<file path="config.mk">
export PLATFORM = asap7
export DESIGN_NAME = vmicro16_apb_uart_master
export DESIGN_NICKNAME = d
export VERILOG_FILES = /design/src/rtl/vmicro16_apb_uart_master.sv
export SDC_FILE = /design/constraint.sdc
export NUM_CORES = 1
export LEC_CHECK = 0
export ABC_AREA = 1
export BUFFER_PORTS_ARGS = -buffer_cell BUFx2_ASAP7_75t_R
export CAP_MARGIN = 10
export CELL_PAD_IN_SITES_DETAIL_PLACEMENT = 1
export CELL_PAD_IN_SITES_GLOBAL_PLACEMENT = 1
export CORE_ASPECT_RATIO = 0.6
export CORE_MARGIN = 2.5
export CORE_UTILIZATION = 40
export CORNER = BC
export CTS_CLUSTER_SIZE = 28
export DETAILED_ROUTE_END_ITERATION = 10
export PLACE_DENSITY_LB_ADDON = 0.1
export SETUP_SLACK_MARGIN = 5.0
export SKIP_CTS_REPAIR_TIMING = 1
export SYNTH_ARGS = -nofsm -noshare
export SYNTH_HDL_FRONTEND = slang
export SYNTH_SLANG_ARGS = --single-unit
</file>
<file path="constraint.sdc">
# times in ps, capacitances in fF
create_clock -name clk -period 200 [get_ports clk]
set_clock_uncertainty 10 [all_clocks]
set_input_delay 10 -clock clk [delete_from_list [all_inputs] [get_ports clk]]
set_output_delay 10 -clock clk [all_outputs]
set_load 0.5 [all_outputs]
</file>
<file path="src/rtl/vmicro16_apb_uart_master.sv">
// Debug APB initiator: decodes 'W' ah al dh dl / 'R' ah al byte commands from UART0,
// performs a single APB transfer and returns 'K', the read data, '?' or 'E' on tx.
module vmicro16_apb_uart_master #(
    parameter int BUS_WIDTH      = 16,
    parameter int DATA_WIDTH     = 16,
    parameter int PREADY_TIMEOUT = 255,
    parameter int BYTE_TIMEOUT   = 65535
) (
    input  logic                  clk,
    input  logic                  reset,
    input  logic [7:0]            rx_data,
    input  logic                  rx_valid,
    output logic [7:0]            tx_data,
    output logic                  tx_valid,
    input  logic                  tx_ready,
    output logic [BUS_WIDTH-1:0]  M_PADDR,
    output logic                  M_PWRITE,
    output logic                  M_PSELx,
    output logic                  M_PENABLE,
    output logic [DATA_WIDTH-1:0] M_PWDATA,
    input  logic [DATA_WIDTH-1:0] M_PRDATA,
    input  logic                  M_PREADY,
    output logic                  overrun,
    output logic                  busy
);

    localparam logic [7:0] CMD_WRITE = 8'h57;
    localparam logic [7:0] CMD_READ  = 8'h52;
    localparam logic [7:0] RSP_OK    = 8'h4B;
    localparam logic [7:0] RSP_BAD   = 8'h3F;
    localparam logic [7:0] RSP_ERR   = 8'h45;

    localparam int BT_W = $clog2(BYTE_TIMEOUT + 1);
    localparam int AT_W = $clog2(PREADY_TIMEOUT + 1);
    localparam logic [BT_W-1:0] BT_LAST = BT_W'(BYTE_TIMEOUT - 1);
    localparam logic [AT_W-1:0] AT_LAST = AT_W'(PREADY_TIMEOUT - 1);

    typedef enum logic [2:0] {
        IDLE,
        ARGS,
        SETUP,
        ACCESS,
        RESP
    } state_t;

    state_t state, state_next;

    logic                  is_write;
    logic [1:0]            arg_cnt;
    logic [1:0]            arg_last;
    logic [BUS_WIDTH-1:0]  addr;
    logic [DATA_WIDTH-1:0] wdata;
    logic [BT_W-1:0]       byte_timer;
    logic [AT_W-1:0]       acc_timer;
    logic [7:0]            resp_b0;
    logic [7:0]            resp_b1;
    logic                  resp_idx;
    logic                  resp_last;
    logic                  known_cmd;
    logic                  accepting;

    assign known_cmd = (rx_data == CMD_WRITE) || (rx_data == CMD_READ);
    assign accepting = (state == IDLE) || (state == ARGS);
    assign arg_last  = is_write ? 2'd3 : 2'd1;

    assign M_PADDR   = addr;
    assign M_PWDATA  = wdata;
    assign M_PWRITE  = is_write;
    assign M_PSELx   = (state == SETUP) || (state == ACCESS);
    assign M_PENABLE = (state == ACCESS);
    assign tx_valid  = (state == RESP);
    assign tx_data   = tx_valid ? (resp_idx ? resp_b1 : resp_b0) : 8'h00;
    assign busy      = (state != IDLE);

    // NOTE: sequential state uses non-blocking assignments so every register
    // samples the pre-edge values, independent of block evaluation order.
    always_ff @(posedge clk) begin
        if (reset) state <= IDLE;
        else       state <= state_next;
    end

    // NOTE: state_next is defaulted before the case so no path leaves it
    // unassigned, which would otherwise infer a latch.
    always_comb begin
        state_next = state;
        case (state)
            IDLE: begin
                if (rx_valid) state_next = known_cmd ? ARGS : RESP;
            end
            ARGS: begin
                if (rx_valid) begin
                    if (arg_cnt == arg_last) state_next = SETUP;
                end else if (byte_timer == BT_LAST) begin
                    state_next = IDLE;
                end
            end
            SETUP:  state_next = ACCESS;
            ACCESS: begin
                if (M_PREADY || (acc_timer == AT_LAST)) state_next = RESP;
            end
            RESP: begin
                if (tx_ready && (resp_idx == resp_last)) state_next = IDLE;
            end
            default: state_next = IDLE;
        endcase
    end

    always_ff @(posedge clk) begin
        if (reset) begin
            is_write   <= 1'b0;
            arg_cnt    <= 2'd0;
            addr       <= '0;
            wdata      <= '0;
            byte_timer <= '0;
            acc_timer  <= '0;
            resp_b0    <= 8'h00;
            resp_b1    <= 8'h00;
            resp_idx   <= 1'b0;
            resp_last  <= 1'b0;
            overrun    <= 1'b0;
        end else begin
            // Bytes arriving while a transfer or response is in flight are lost.
            if (rx_valid && !accepting) overrun <= 1'b1;

            case (state)
                IDLE: begin
                    if (rx_valid) begin
                        arg_cnt    <= 2'd0;
                        byte_timer <= '0;
                        resp_idx   <= 1'b0;
                        if (known_cmd) begin
                            is_write <= (rx_data == CMD_WRITE);
                        end else begin
                            resp_b0   <= RSP_BAD;
                            resp_last <= 1'b0;
                        end
                    end
                end
                ARGS: begin
                    if (rx_valid) begin
                        byte_timer <= '0;
                        arg_cnt    <= arg_cnt + 2'd1;
                        if (!arg_cnt[1]) addr  <= {addr[BUS_WIDTH-9:0], rx_data};
                        else             wdata <= {wdata[DATA_WIDTH-9:0], rx_data};
                    end else begin
                        byte_timer <= byte_timer + BT_W'(1);
                    end
                end
                SETUP: begin
                    acc_timer <= '0;
                end
                ACCESS: begin
                    if (M_PREADY) begin
                        if (is_write) begin
                            resp_b0   <= RSP_OK;
                            resp_last <= 1'b0;
                        end else begin
                            resp_b0   <= M_PRDATA[DATA_WIDTH-1:DATA_WIDTH-8];
                            resp_b1   <= M_PRDATA[7:0];
                            resp_last <= 1'b1;
                        end
                    end else if (acc_timer == AT_LAST) begin
                        resp_b0   <= RSP_ERR;
                        resp_last <= 1'b0;
                    end else begin
                        acc_timer <= acc_timer + AT_W'(1);
                    end
                end
                RESP: begin
                    if (tx_ready && (resp_idx != resp_last)) resp_idx <= 1'b1;
                end
                default: ;
            endcase
        end
    end

endmodule

</file>
-- Word-level counts from Yosys, hierarchy flattened
Cells that the tools add are included.
- add/subtract/negate cells: 3
- equality and inequality tests: 22
- muxes and demuxes: 35
- bitwise operators: 2
- reductions and logical operators: 24
- operators by type and width (operator ; count):
    two-way mux 8 bit ; 9
    two-way mux 16 bit ; 2
    one-hot mux 16 bit (2 select lines) ; 1
    one-hot mux 8 bit (2 select lines) ; 2
    two-way mux 3 bit ; 7
    AND reduction 3 bit ; 7
    adder 16 x 1 -> 16 bit, second input constant ; 1
    equality test 16 bit, second input constant ; 1
    equality test 8 x 7 -> 1 bit, second input constant ; 2
    one-hot mux 3 bit (5 select lines) ; 1
    != test 2 bit, second input constant ; 5
    adder 8 x 1 -> 8 bit, second input constant ; 1
    equality test 8 bit, second input constant ; 1
    nonzero test 2 bit ; 4
    two-way mux 1 bit ; 7
    equality test 3 x 2 -> 1 bit, second input constant ; 2
    two-way mux 2 bit ; 3
    != test 2 x 1 -> 1 bit, second input constant ; 3
    != test 3 x 2 -> 1 bit, second input constant ; 2
    AND reduction 5 bit ; 1
    logical OR 1 bit ; 4
    one-hot mux 1 bit (2 select lines) ; 2
    one-hot mux 2 bit (2 select lines) ; 1
    AND reduction 4 bit ; 1
    13 further kinds ; 16
- register bits: 81
- input port bits: 29
- output and inout port bits: 46
- word-level logic and storage cells: 98

-- Logic depth before layout (Yosys ltp)
Gate-level depths: netlist (run 1).
- depth after elaboration: 5
- mapped depth: 10
- gate-level depth less buffers: 9

-- Worst setup path after synthesis (run 1)
No wires, ideal clock.
- path type: register to register
- from: reg state[2]
- to: reg wdata[8] (netlist: M_PWDATA[8])
- library setup time: 15.2 ps
- arrival time: 184.7 ps
- required time: 174.8 ps
- setup slack: -9.9 ps
- stages on the path, launching flop included: 8
- path buffers: 1
- path through: DFFHQNx1 > NAND2x2 > NOR2x2 > NAND2x1 > NOR2x1 > BUFx3 > NAND2x1 > OA211x2
- longest elaborated chain between the ends: 2
- ends and longest elaborated chain (item ; line ; text):
    start, declared ; 46 ; state_t state, state_next;
    start signal, assigned ; 79 ; else state <= state_next;
    equality test 3 x 1 -> 1 bit ; 125 ; case (state)
    AND reduction 3 bit (no line) ; -- ;
    end signal, assigned ; 144 ; else wdata <= {wdata[DATA_WIDTH-9:0], rx_data};
    end, declared ; 52 ; logic [DATA_WIDTH-1:0] wdata;
No other way between the ends.
A chain may end at the register's enable or synchronous reset.

-- Final worst setup path (run 1)
- from: reg state[1]
- to: reg resp_b0[6]
- longest elaborated chain between the ends: 3
- ends and longest elaborated chain (item ; line ; text):
    equality test 3 x 2 -> 1 bit or logical NOT 3 bit (tied branches) ; 125 ;
    != test 3 x 1 -> 1 bit (no line) (tied with other cells) ; -- ;
    AND reduction 4 bit (no line) ; -- ;
    end signal, assigned ; 158 ; resp_b0 <= M_PRDATA[DATA_WIDTH-1:DATA_WIDTH-8];
    end, declared ; 55 ; logic [7:0] resp_b0;
Parallel ways exist; a longest one is shown, timed or not.

==> flow_summary.toml, run 1 <==
[status]
status = "complete, but fails checks"
failing_checks = "negative setup slack"

[critical_path]
worstPathArrival_ps = 233
critical_path.endpoint_type = "flip-flop"
setup.worst_path.start = "state[1]$_SDFFE_PP0P_"
cp_max_fo = 6
critPathLaunchType = "flip-flop"
critPathRequiredTime_ps = 228
worst-setup-path-type = "flip-flop to flip-flop"
r2r_start = "state[1]$_SDFFE_PP0P_"

[die]
floorplan.rows = 34
core_area_um2 = 146
fp.dieH_um = 14.6
floorplan.die_area_um2 = 305
starting_density_pct = 41.8
floorplan.io_pins = 75
die_x_um = 20.9

[timing]
worst-slew-pin-transition_ps = 47.5
final.setup.tns_ps = -38.1
final_hold_viol_count = 0
final_min_period_over_clock_period_pct = 102
rsz_0062_raised_after_global_routing = "yes"
slew_headroom_pct = 85.2
timing.final.max_slew_violations = 0
finalWorstSetupSlack_ps = -4.55
finalCriticalPeriod_ps = 205
clock.fmax_mhz = 4890
report.final.setup_viol = 21

[clock_network]
clock_tree.buffer_depth = 2
tritoncts_clock_tree = "done"
clock_latency_at_the_later_pin_of_the_worst_skew_pair_ps = 48
clk_transition_reported_paths_ps = 19
root_driver = "BUFx4"
clock_sink_count = 81
htree_num_levels = 3
cts_made_buffers = 9

[layout]
cell_area_after_layout_um2 = 80.2
share_of_layout_cells_above_drive_strength_1_pct = 48.2
area_growth_syn_to_layout_pct = 31.6
fin_nets = 714
postLayoutCoreUtil_pct = 55.1
insertedDiodeCount = 0

[global_route]
grt_pass1_wl_um = 2130
total_overflow_reported_by_the_global_router = 0
number_of_global_route_vias_before_repair = 4215
grt_max_degree = 35
globalRouteTotalUtil_pct = 5.48

[yosys]
yosys-top-cells-area = "DFFHQNx1 (39%), NAND2x1 (11%), OA211x2 (8.0%), NOR2x1 (7.5%), INVx1 (5.7%)"
synth.distinct_cells = 30
yosysTopAreaCellShare_pct = 38.7
synth.yosys.warnings = 1
ys_ff_latch = 81
synth_nets = 524
ys_dominant_reg_cell = "DFFHQNx1"
synth.yosys.seq_area_share_pct = 38.7
ys_top_cells_by_count = "DFFHQNx1 (81), INVx1 (80), NAND2x1 (79)"
synth.cell_area_um2 = 61.0
synth_most_common_cell = "DFFHQNx1"
asyncSetResetFlopFracSynth_pct = 0
syn_area_per_cell_um2 = 0.123
synthDominantAreaCellType = "DFFHQNx1"
synth_cells = 495

[place]
final_weighted_congestion_in_routability_driven_placement = 0.548
pre_cts_slack_ps = -3.45
detailed_place_hpwl_um = 1100
detailed_place.area_um2 = 70.8
io_buffer_count = 74

[drt]
detail_route.first_pass.iterations = 4
routed-via-count = 4676
route.antenna.remaining_nets = 0
post_detailed_route_drc_marker_count = 0
initialDrtViolationCount = 95
wire_per_inst_um = 1.94
vias_per_cell = 6.18
route.final.wire_length_um = 1470

[power]
leakagePower_nw = 55.4
power.density_cell_area_nw_per_um2 = 18100
irDropWorstVdd_mv = 4.84

[min_path]
holdCritPathClass = "primary input to flip-flop"
min-delay-start = "reset"

[flow_run]
max_cap_violation_count = 0
[layout by cell type, fill, tap and decap left out, types with 2 or more instances in the layout]
cell,instances
AOI21x1,21
XOR2x2,2
NOR2x1,49
OR2x2,2
NAND3x2,2
AND2x2,21
AND2x4,2
DFFHQNx1,78
AO21x1,12
INVx1,78
BUFx4f,2
DFFHQNx2,3
BUFx4,9
OA211x2,42
NAND2x1,73
BUFx6f,13
NOR3x1,3
INVx2,3
BUFx3,44
AND3x2,2
BUFx2,141
NOR2x2,8
INVx3,5
AND3x1,10
OR4x1,5
OAI21x1,17
AOI211x1,2
NAND2x2,12
INVx4,2
OA21x2,13
NAND3x1,7
[power by group]
part	switching, mW	internal [mW]	leakage, nW
clock network	0.221	0.223	1.59
logic	0.169	0.171	40.3
registers	0.0179	0.649	13.4
total	0.407	1.04	55.4
[area by class of cell]
type	instances	area (um^2)
fill	1073	65.5
multi-input combinational	308	32.5
sequential	81	23.7
timing repair buffer	199	16.2
inverter	86	3.98
tap	68	1.98
clock buffer	12	1.66
clock inverter	3	0.248
[path summary, 6_finish.rpt]
check	to	slack, ps	cells after the start
max	resp_b0[6]$_SDFFE_PP0P_	-5	10
min	M_PWRITE$_SDFFE_PP0P_	0.7	5
max reg2reg	resp_b0[6]$_SDFFE_PP0P_	-5	10
min reg2reg	resp_b0[2]$_SDFFE_PP0P_	28	1
[cell families after synthesis]
group                     synth area share (%)
AOI/OAI and AO/OA                         20.3
xor gates and xnor gates                 0.789
DFF                                       38.7
and+or+nand+nor                           31.1
buffers and inverters                     9.06
[per-layer routing]
layer	wire, um	GRT usage, %
M2	656	12.9
M3	628	9.02
M4	129	3.12
M5	53	1.93
M6	0	0
M7	0	0
[through the flow]
stage / power [mW] / hold slack [ps] / std cells
floorplan: 0.878 / 2.73 / 495
global placement: 0.949 / 16.7 / 657
detailed placement: 0.951 / 16.8 / 657
CTS: 1.38 / -37.6 / 672
global route: 1.49 / 0.306 / 757
finish: 1.45 / 0.650 / 757
[flip-flops by register name, indices dropped and copies added, names as in the netlist]
name,cells
resp_b0,8
resp_last,1
M_PADDR,16
resp_b1,8
arg_cnt,2
acc_timer,8
state,3
byte_timer,16
overrun,1
M_PWDATA,16
resp_idx,1
M_PWRITE,1
[worst max-delay path, stage by stage (launching register included)]
cell and delay (ps):
DFFHQNx2 46, BUFx3 17, NAND2x2 16, NOR2x2 16
NAND2x2 13, AND2x4 15, NOR2x2 9, NAND2x2 14
BUFx6f 16, NAND2x1 8, AOI21x1 9
Note: power is estimated with default switching activity, not from simulation.
==> run 2, diff against run 1 <==
--- a/config.mk
+++ b/config.mk
@@ -5,14 +5,13 @@
 export SDC_FILE = /design/constraint.sdc
 export NUM_CORES = 1
 export LEC_CHECK = 0
-export ABC_AREA = 1
 export BUFFER_PORTS_ARGS = -buffer_cell BUFx2_ASAP7_75t_R
 export CAP_MARGIN = 10
 export CELL_PAD_IN_SITES_DETAIL_PLACEMENT = 1
 export CELL_PAD_IN_SITES_GLOBAL_PLACEMENT = 1
 export CORE_ASPECT_RATIO = 0.6
 export CORE_MARGIN = 2.5
-export CORE_UTILIZATION = 40
+export CORE_UTILIZATION = 48
 export CORNER = BC
 export CTS_CLUSTER_SIZE = 28
 export DETAILED_ROUTE_END_ITERATION = 10
==> constraint.sdc (replaced) <==
# times in ps, capacitances in fF
create_clock -name clk -period 239 [get_ports clk]
set_clock_uncertainty 10 [all_clocks]
set_input_delay 11.95 -clock clk [delete_from_list [all_inputs] [get_ports clk]]
set_output_delay 11.95 -clock clk [all_outputs]
set_load 0.5 [all_outputs]
==> run 2 against run 1 <==
  * The flow now finishes without violations
  * Critical path type unchanged
  * Worst setup slack improved by 15 ps
  * Register-to-register slack gained 15 ps
  * Non-clock buffer count is 38 lower
  * Highest routed layer unchanged
  * Die area shrank 16%
  * Largest cell class unchanged
  * Design area is 12% lower
  * Global-route usage is 0.96 points higher
==> flow_summary.toml, run 2 <==
[critical_path]
cp_max_fo = 10
critPathRequiredTime_ps = 270
r2r_start = "acc_timer[2]$_SDFFE_PP0P_"
worst_r2r_endpoint = "state[2]$_SDFFE_PP0P_"
critical_path.endpoint_type = "flip-flop"
worst-setup-path-type = "flip-flop to flip-flop"
reg2regPathDepth = 5
cell_at_the_slowest_stage_of_the_critical_path = "DFFHQNx1"
worstPathArrival_ps = 260
critPathLaunchType = "flip-flop"
setup.reg_to_reg.worst_slack_ps = 11
stage_delay_of_the_slowest_cell_on_the_critical_path_ps = 44
crit_chain = "OR4x1, OR5x1, AO221x2, NOR3x2, OA21x2"

[timing]
rsz_0062_raised_after_global_routing = "no"
finalCriticalPeriod_ps = 228
timing.final.max_slew_violations = 0
final_min_period_over_clock_period_pct = 95.5
report.final.setup_viol = 0
clock.fmax_mhz = 4380
final_hold_viol_count = 0
finalWorstSetupSlack_ps = 10.7
worst-slew-pin-transition_ps = 87.3
slew_headroom_pct = 72.7

[clock_network]
clock_sink_count = 81
clock_latency_at_the_later_pin_of_the_worst_skew_pair_ps = 49
htree_num_levels = 3
tritoncts_clock_tree = "done"
clk_transition_reported_paths_ps = 21
clock_tree.buffer_depth = 2
root_driver = "BUFx4"
cts_made_buffers = 9

[die]
core_area_um2 = 113
floorplan.die_area_um2 = 256
die_x_um = 19.1
fp.dieH_um = 13.4
starting_density_pct = 50.3
floorplan.rows = 30
floorplan.io_pins = 75

[power]
p_switching_uw = 492
leakagePower_nw = 47.6
p_int_mw = 1.03
power.density_cell_area_nw_per_um2 = 21600
power_frac_comb_pct = 33.3
clockPowerShare_pct = 24.5
seq_power_share_pct = 42.1
irDropWorstVdd_mv = 4.71
p_sw_share_pct = 32.2

[drt]
detail_route.first_pass.iterations = 4
route.final.wire_length_um = 1440
post_detailed_route_drc_marker_count = 0
route.antenna.remaining_nets = 0
vias_per_cell = 7.00
initialDrtViolationCount = 101
wire_per_inst_um = 2.23
routed-via-count = 4529

[yosys]
ys_dominant_reg_cell = "DFFHQNx1"
ys_top_cells_by_count = "DFFHQNx1 (81), INVx1 (61), OA211x2 (57)"
synth.cell_area_um2 = 57.0
asyncSetResetFlopFracSynth_pct = 0
yosys-top-cells-area = "DFFHQNx1 (41%), OA211x2 (12%), NAND2x1 (5.4%), INVx1 (4.7%), OR3x1 (3.5%)"
synthDominantAreaCellType = "DFFHQNx1"
syn_area_per_cell_um2 = 0.130
synth.distinct_cells = 35
yosysTopAreaCellShare_pct = 41.5
synth.yosys.warnings = 1
synth.yosys.seq_area_share_pct = 41.5
synth_nets = 468
ys_ff_latch = 81
synth_cells = 439
synth_most_common_cell = "DFFHQNx1"

[layout]
insertedDiodeCount = 0
mostFrequentLayoutCell = "BUFx2"
area_growth_syn_to_layout_pct = 24.0
fin_nets = 612
finalNonFillerCells = 647
cell_area_after_layout_um2 = 70.6
share_of_layout_cells_above_drive_strength_1_pct = 52.1
postLayoutCoreUtil_pct = 62.4
most-common-layout-cells = "BUFx2 (144), DFFHQNx1 (79), INVx1 (60)"
fillCellCount = 867

[place]
final_weighted_congestion_in_routability_driven_placement = 0.539
detailed_place_hpwl_um = 1060
pre_cts_slack_ps = 0.486
detailed_place.area_um2 = 63.6
io_buffer_count = 74
dp_cells = 563

[global_route]
grt_pass1_wl_um = 2100
grt.m2_usage_pct = 15.1
total_overflow_reported_by_the_global_router = 0
number_of_global_route_vias_before_repair = 3933
use_m3_pct = 11.3
grt_max_degree = 41
globalRoute.busiestLayer = "M2"
gr-usage-m4_pct = 2.93
globalRouteTotalUtil_pct = 6.43

[min_path]
min_delay_worst_endpoint = "M_PWDATA[1]$_SDFFE_PP0P_"
holdPathStages = 4
min-delay-start = "rx_data[1]"
holdCritPathClass = "primary input to flip-flop"

[status]
status = "completed"

[flow_run]
max_cap_violation_count = 0
## run 2: cell count changes after synthesis, sizes merged, moves of 6 or more
cell   delta
NOR2     -48
AOI21    -18
AND2      -6
NAND3     -9
NAND2    -50
AO21      +7
INV      -22
BUF       +8
OA211    +15
XOR2      +7
OR3      +24
OR5       +7
OR2      +14
AND3      +6
## run 2: metrics by stage
stage	setup TNS, ps	hold WS [ps]	total power, mW
6_report	0	1.71	1.53
3_3_place_gp	0	19.2	1.14
2_1_floorplan	0	5.50	1.05
4_1_cts	-11.2	-34.0	1.50
3_5_place_dp	0	19.2	1.15
5_1_grt	0	0.252	1.57
## run 2: layer usage
metal	part of all wire [%]	wire (um)
M7	0	0
M6	0	0
M5	3.1	45
M4	10	150
M3	45	653
M2	41	593
## run 2: kinds of logic (layout without fill, tap and decap cells)
family | Yosys count | after routing | share of synthesized area, %
DFF | 81 | 81 | 41.5
and+or+nand+nor | 139 | 139 | 22.5
buffers and inverters | 92 | 240 | 8.96
xor gates and xnor gates | 11 | 11 | 3.10
AOI/OAI and AO/OA | 116 | 116 | 24.0
## run 2: layout make-up
type / instances / area [um^2] / share of cell area, %
clock buffer: 12 / 1.66 / 2.35
clock inverter: 3 / 0.248 / 0.351
timing repair buffer: 161 / 12.2 / 17.2
inverter: 64 / 2.89 / 4.09
multi-input combinational: 266 / 28.3 / 40.0
sequential: 81 / 23.6 / 33.5
tap: 60 / 1.75 / 2.48
## run 2: how the worst max path moves through the flow
stage / cells after the start / from / slack (ps) / end
floorplan: 6 / acc_timer[1]$_SDFFE_PP0P_ / 24 / state[2]$_SDFFE_PP0P_
global placement: 5 / acc_timer[2]$_SDFFE_PP0P_ / 4 / state[2]$_SDFFE_PP0P_
detailed placement: 5 / acc_timer[2]$_SDFFE_PP0P_ / 0.5 / state[2]$_SDFFE_PP0P_
CTS: 5 / state[2]$_SDFFE_PP0P_ / -11 / M_PENABLE
global route: 5 / state[2]$_SDFFE_PP0P_ / 5 / M_PENABLE
finish: 5 / acc_timer[2]$_SDFFE_PP0P_ / 11 / state[2]$_SDFFE_PP0P_
## run 2: critical path: cells and delay by family (launching register included)
family             cells  cell delay (ps)
AOI/OAI and AO/OA      2               66
DFF                    1               44
and+or+nand+nor        3               98
## run 2: power groups by stage
stage               logic (mW)  registers (mW)  clock network, mW
floorplan                0.403           0.648                  0
global placement         0.478           0.662                  0
detailed placement       0.484           0.663                  0
CTS                      0.486           0.642              0.374
global route             0.536           0.646              0.390
finish                   0.509           0.643              0.374
